### config.mk
export PLATFORM = asap7
export DESIGN_NAME = fifobram_dualmode
export DESIGN_NICKNAME = d
export VERILOG_FILES = /design/src/rtl/fifobram_dualmode.sv
export SDC_FILE = /design/constraint.sdc
export NUM_CORES = 2
export LEC_CHECK = 0
export BUFFER_PORTS_ARGS = -buffer_cell BUFx4_ASAP7_75t_R
export CAP_MARGIN = 15
export CORE_MARGIN = 1
export CORE_UTILIZATION = 33
export CORNER = TC
export CTS_CLUSTER_DIAMETER = 25
export DETAILED_ROUTE_END_ITERATION = 8
export PLACE_DENSITY = 0.59
export SLEW_MARGIN = 20
export SYNTH_ARGS = -nofsm -noshare
export SYNTH_HDL_FRONTEND = slang
export SYNTH_SLANG_ARGS = --single-unit
### constraint.sdc
# times in ps, capacitances in fF
create_clock -name clk_i -period 502 [get_ports clk_i]
set_clock_uncertainty 10 [all_clocks]
set_input_delay 150.6 -clock clk_i [delete_from_list [all_inputs] [get_ports clk_i]]
set_output_delay 150.6 -clock clk_i [all_outputs]
set_load 5 [all_outputs]
### src/rtl/fifobram_dualmode.sv
// Operand buffer combining a random-access BRAM and a streaming FIFO behind one port set,
// with per-access mode select, pipelined reads (latency 1 or 2) and sticky error flags.
module fifobram_dualmode #(
  parameter int WIDTH             = 32,
  parameter int LOG2_DEPTH        = 5,
  parameter int READ_LATENCY      = 1,
  parameter int ALMOSTFULL_MARGIN = 4
) (
  input  logic                  clk_i,
  input  logic                  reset_i,
  input  logic                  we_i,
  input  logic [LOG2_DEPTH-1:0] waddr_i,
  input  logic [WIDTH-1:0]      wdata_i,
  input  logic [1:0]            wfifobram_i,
  input  logic                  re_i,
  input  logic [LOG2_DEPTH-1:0] raddr_i,
  input  logic [1:0]            rfifobram_i,
  output logic [WIDTH-1:0]      rdata_o,
  output logic                  rvalid_o,
  output logic                  almostfull_o,
  output logic                  empty_o,
  output logic [LOG2_DEPTH-1:0] count_o,
  output logic                  overflow_o,
  output logic                  underflow_o
);
  localparam int DEPTH = 1 << LOG2_DEPTH;
  localparam logic [LOG2_DEPTH-1:0] FULL_CNT = LOG2_DEPTH'(DEPTH - 1);

  logic [WIDTH-1:0]      bram_q [DEPTH];
  logic [WIDTH-1:0]      fifo_q [DEPTH];
  logic [LOG2_DEPTH-1:0] wr_ptr_q, rd_ptr_q, count_q, count_d;
  logic                  empty_q, empty_d, almostfull_q, almostfull_d;
  logic                  overflow_q, underflow_q;
  logic                  bram_we, push_req, push_ok, pop_req, pop_ok, bram_re, rd_ok, full;
  logic                  vld1_q;
  logic [WIDTH-1:0]      dat1_q;

  always_comb begin
    bram_we  = we_i & wfifobram_i[0];
    push_req = we_i & wfifobram_i[1];
    full     = (count_q == FULL_CNT);
    push_ok  = push_req & ~full;
    pop_req  = re_i & (rfifobram_i == 2'b10);
    pop_ok   = pop_req & ~empty_q;
    // rfifobram 01 and 11 both address the BRAM
    bram_re  = re_i & rfifobram_i[0];
    rd_ok    = bram_re | pop_ok;
  end

  always_comb begin
    count_d = count_q;
    case ({push_ok, pop_ok})
      2'b10:   count_d = count_q + 1'b1;
      2'b01:   count_d = count_q - 1'b1;
      default: count_d = count_q;
    endcase
    empty_d      = (count_d == '0);
    almostfull_d = (int'(FULL_CNT) - int'(count_d)) <= ALMOSTFULL_MARGIN;
  end

  // Storage arrays are never cleared; only their bookkeeping resets.
  always_ff @(posedge clk_i) begin
    if (bram_we) bram_q[waddr_i]  <= wdata_i;
    if (push_ok) fifo_q[wr_ptr_q] <= wdata_i;
  end

  always_ff @(posedge clk_i) begin
    if (reset_i) begin
      wr_ptr_q     <= '0;
      rd_ptr_q     <= '0;
      count_q      <= '0;
      empty_q      <= 1'b1;
      almostfull_q <= 1'b0;
      overflow_q   <= 1'b0;
      underflow_q  <= 1'b0;
    end else begin
      if (push_ok) wr_ptr_q <= wr_ptr_q + 1'b1;
      if (pop_ok)  rd_ptr_q <= rd_ptr_q + 1'b1;
      count_q      <= count_d;
      empty_q      <= empty_d;
      almostfull_q <= almostfull_d;
      if (push_req & full)   overflow_q  <= 1'b1;
      if (pop_req & empty_q) underflow_q <= 1'b1;
    end
  end

  // First read stage: registered array read gives old data on same-address write.
  always_ff @(posedge clk_i) begin
    if (reset_i) begin
      vld1_q <= 1'b0;
      dat1_q <= '0;
    end else begin
      vld1_q <= rd_ok;
      if (rd_ok) dat1_q <= bram_re ? bram_q[raddr_i] : fifo_q[rd_ptr_q];
    end
  end

  generate
    if (READ_LATENCY == 2) begin : g_lat2
      logic             vld2_q;
      logic [WIDTH-1:0] dat2_q;
      always_ff @(posedge clk_i) begin
        if (reset_i) begin
          vld2_q <= 1'b0;
          dat2_q <= '0;
        end else begin
          vld2_q <= vld1_q;
          if (vld1_q) dat2_q <= dat1_q;
        end
      end
      assign rvalid_o = vld2_q;
      assign rdata_o  = dat2_q;
    end else begin : g_lat1
      assign rvalid_o = vld1_q;
      assign rdata_o  = dat1_q;
    end
  endgenerate

  assign count_o      = count_q;
  assign empty_o      = empty_q;
  assign almostfull_o = almostfull_q;
  assign overflow_o   = overflow_q;
  assign underflow_o  = underflow_q;
endmodule

# Word-level counts from Yosys, hierarchy flattened
# Memory sizes are Yosys's and may differ from the RTL's. A register that Yosys moved wholly into a read port is not among the register bits.
# Cells that the tools add are included.
# word_totals
regBits,52
latch_bits,0
mem_bits_rw,2048
rom_bits,0
in_bits,50
output_inout_bits,42
elab_cells,41
memories,2
# memory_table
memory,depth,width,rd,rd_ports_with_merged_regs,wr,line_no,source
bram_q,32,32,1,0,1,29,logic [WIDTH-1:0] bram_q [DEPTH];
fifo_q,32,32,1,1,1,30,logic [WIDTH-1:0] fifo_q [DEPTH];
# classes
add_sub_neg,5
mul,0
div,0
n_lt_le_gt_ge,1
eq_ne,4
n_shift,0
muxes,8
n_bitwise,11
n_reduce_logical,1
# op_table
cell,n
two-way mux 32 bit,1
adder 5 x 1 -> 5 bit (second input constant),3
two-way mux 5 bit,2
case mux 5 bit (2 select lines),1
bitwise AND 1 bit,8
less-or-equal comparator 6 x 4 -> 1 bit (second input constant),1
subtractor 5 x 5 -> 6 bit (first input constant),1
equality test 5 bit (second input constant),1
zero test 5 bit,1
subtractor 5 x 1 -> 5 bit (second input constant),1
equality test 2 bit (second input constant),2
two-way mux 1 bit,4
equality test 2 x 1 -> 1 bit (second input constant),1
inverter 1 bit,2
bitwise OR 1 bit,1

# Longest topological paths before layout
# logic_depth
word_depth,7
ltp_mapped,9

# Worst setup path after synthesis
# Ideal clock, no wire load.
# synth_path
kind,input-to-reg
startpoint,input port rfifobram_i[0]
endpoint,"register almostfull_q, in the netlist almostfull_o"
arrival_time_ps,408.8
path_slack_ps,62.7
cell_stages,8
path_buffers,0
cell_sequence,INVx1 > AND4x1 > AND2x2 > FAx1 > OR5x2 > OA21x2 > XNOR2x2 > AND4x2
# synth_between
elab_chain_len,7
# synth_rtl
element,line_no,source
"start, declared",17,"input logic [1:0] rfifobram_i,"
equality test 2 bit (*),43,pop_req = re_i & (rfifobram_i == 2'b10);
bitwise AND 1 bit (*),43,
bitwise AND 1 bit (*),44,pop_ok = pop_req & ~empty_q;
equality test 2 x 1 -> 1 bit or equality test 2 bit (tied branches),52,"case ({push_ok, pop_ok})"
case mux 5 bit (2 select lines) (*),52,
subtractor 5 x 5 -> 6 bit (*),58,almostfull_d = (int'(FULL_CNT) - int'(count_d)) <= ALMOSTFULL_MARGIN;
less-or-equal comparator 6 x 4 -> 1 bit (*),58,
"end signal, assigned",81,almostfull_q <= almostfull_d;
"end, declared",32,"logic empty_q, empty_d, almostfull_q, almostfull_d;"
# Mark *: on every way between the ends. The rest lies on a longest branch, timed or not.
# A chain may end at the register's enable or synchronous reset.

==> run_results.csv <==
group,metric,value,unit
status,status,"finished clean",
power,p_int,9840,uW
grt,use_m4,1.10,%
synth,yosys.area.top_type,"DFFHQNx1",
sta,min_period,494,ps
detailed_routing,wl_per_cell,2.93,um
clock_network,cts_resized,0,
placed_design,portBuffers,91,
clock_network,ctsHoldBuffers,0,
synth,ys_warn_count,1,
power,clkPwrFrac,34.8,%
grt,grt_use_m2,20.6,%
synth,synth_area_leaders,"DFFHQNx1 (43%), NOR2x1 (12%), AO21x1 (10%), OA211x2 (8.2%), NAND2x1 (7.1%)",
finish,insertedDiodeCount,0,
synth,syn_area,1410,um^2
placed_design,dp_hpwl,21400,um
detailed_routing,drt_first_iter_violations,2641,
synth,synth.top_cell.area_share,43.4,%
clock_network,clock_latency,127,ps
critical_path,slowest_stage,"DFFHQNx3",
finish,layout_commonest_cell,"DFFHQNx1",
finish,layout_common_cells,"DFFHQNx1 (2103), NOR2x1 (1925), AO21x1 (1683)",
floorplanning,die_y,67.4,um
sta,holdWs,55.6,ps
detailed_routing,drt-total-wl,33600,um
sta,setup_viol,0,
detailed_routing,via_per_inst,8.00,
synth,synthArstFlopShare,0,%
critical_path,arrival,600,ps
synth,ys_ff_latch,2105,
sta,slew_headroom,14.9,%
synth,ys_types,49,
min_path,hold_path_class,"register to register",
clock_network,clk_root_buffer_cell,"BUFx16f",
power,leakagePower,1.36,uW
floorplanning,initial_core_util,33.1,%
clock_network,cts_setup_buffers,0,
power,pwr-share-comb,15.3,%
synth,synth-main-ff-cell,"DFFHQNx1",
sta,worst_slew_pin_slew,272,ps
power,max-vdd-ir-drop,0.00407,V
critical_path,required,608,ps
critical_path,cp_common_cell,"OA211x2",
grt,grt_pass1_vias,78300,
critical_path,critPathKind,"register to register",
finish,regArea,614,um^2
finish,drive_above_1_share,24.6,%
critical_path,startpoint_type,"register",
finish,nNetsFinal,10697,
synth,synthCells,11121,
sta,slew_viol_final,0,
critical_path,cp_slowest_stage_delay,98,ps
grt,grt.busiest_layer,"M2",
synth,synth_fp_nets,11172,
clock_network,path_clk_slew,16,ps
sta,setup_tns,0,ps
critical_path,cp_max_fo,86,
clock_network,cts_tree,"built",
detailed_routing,num_vias,91693,
detailed_routing,drt.antenna.violating_nets,0,
floorplanning,dieWidth,67.4,um
power,p_seq_share,49.9,%
grt,grt_use_m3,18.2,%
grt,grt.total_usage,8.51,%
floorplanning,core_area,4270,um^2
finish,nFillCells,19504,
floorplanning,io_pins,92,
critical_path,cp-end-kind,"register",
power,switching_power,3100,uW
finish,area_delta_synth_final,3.44,%
sta,clock.fmax,2020,MHz
grt,grt_first_pass_wirelength,48400,um
finish,multi_input_area,660,um^2
grt,grt_overflow,0,
clock_network,clockBufferDepth,4,
critical_path,path_cells,"BUFx10 -> BUFx24 -> OA211x2 -> OA33x2 -> AO21x1 -> OA211x2 -> OA21x2",
sta,finalHoldViolCount,0,
detailed_routing,drc,0,
placed_design,place.gp.congestion,0.561,
grt,grt_max_degree,141,
detailed_routing,firstDrtPassIters,7,
floorplanning,dieArea,4550,um^2
clock_network,cts_htree_levels,3,
job,max-cap-violations,0,
sta,finalCritPeriodShare,98.4,%
clock_network,clock-sinks,2105,
clock_network,cts_buffers,115,
synth,synth_area_per_cell,0.127,um^2
synth,yosysSeqAreaShare,43.4,%
sta,rsz0062_at_grt,"no",
power,switching_share,23.9,%
power,powerDensity,8850,nW/um^2
floorplanning,rows,242,
final timing paths:
path / from / cells after the start / endpoint / slack [ps]
max reg2reg: register / 7 / rdata_o[26] / 8
max: register / 7 / rdata_o[26] / 8
min: fifo_q[19][7] / 2 / fifo_q[19][7] / 56
min reg2reg: fifo_q[19][7] / 2 / fifo_q[19][7] / 56
synthesized netlist by cell type, types with 13 or more instances:
master / count
DFFHQNx1: 2105
NOR2x1: 1925
AO21x1: 1683
NAND2x1: 1155
INVx1: 1041
OA211x2: 990
BUFx2: 786
AO21x2: 358
OA21x2: 239
OA33x2: 206
BUFx3: 134
BUFx6f: 88
AND2x2: 76
OR3x1: 63
AND4x1: 33
AND3x1: 32
BUFx12f: 30
OR2x2: 26
NOR2x2: 24
BUFx5: 20
BUFx4f: 15
OAI21x1: 13
power groups by stage:
stage	combinational (uW)	sequential [uW]	clock, uW
global route	2080	6490	4680
floorplan	1790	6580	0
global placement	1950	6630	0
detailed placement	1960	6620	0
finish	1980	6460	4510
CTS	1970	6470	4550
final cells by class:
class / instances / area share (%)
flip-flops and latches: 2105 / 42.0
repair buffers: 482 / 3.93
well taps: 728 / 1.45
multi-input cells: 6897 / 45.1
clock inverters: 28 / 0.211
inverters: 1045 / 3.14
clock buffers: 179 / 4.14
sequential cells by signal, summed over array words and instances, names as in the netlist, named ones only:
register and count:
underflow_o 1, empty_o 1, almostfull_o 1, rd_ptr_q 5, fifo_q 1024, count_o 5
overflow_o 1, bram_q 1024, rvalid_o 1, wr_ptr_q 5, rdata_o 32
worst max-delay path: cells and delay by family, from the launching register on:
kind	cells	cell delay [ps]
flip-flops	1	98
buffers and inverters	2	85
AO/OA/AOI/OAI	5	221
metal layers:
metal	up-vias	wire length (um)
M7	-	0
M6	0	0
M5	2	599
M1	35768	-
M2	52010	14100
M3	3584	16800
M4	329	2050
through the flow:
step	cells	instance area [um^2]	total power, uW	setup slack, ps	utilization [%]
floorplan	11121	1410	8370	62.7	-
finish	11464	1460	12900	8.05	34.2
global route	11464	1460	13300	23.7	34.2
detailed placement	11255	1400	8590	12.9	32.7
CTS	11462	1460	13000	28.4	34.2
global placement	11255	1400	8580	11.0	32.7
cells by family after synthesis:
| family | count (synthesis) | share of synthesized area (%) |
|---|---|---|
| flip-flops | 2105 | 43.4 |
| adder cells (fa/ha/maj) | 1 | 0.0144 |
| AO/OA/AOI/OAI | 3528 | 25.6 |
| XOR/XNOR | 10 | 0.113 |
| buffers and inverters | 2119 | 9.88 |
| AND/OR/NAND/NOR | 3358 | 21.0 |
No activity file was read; power rests on OpenSTA's default activity.
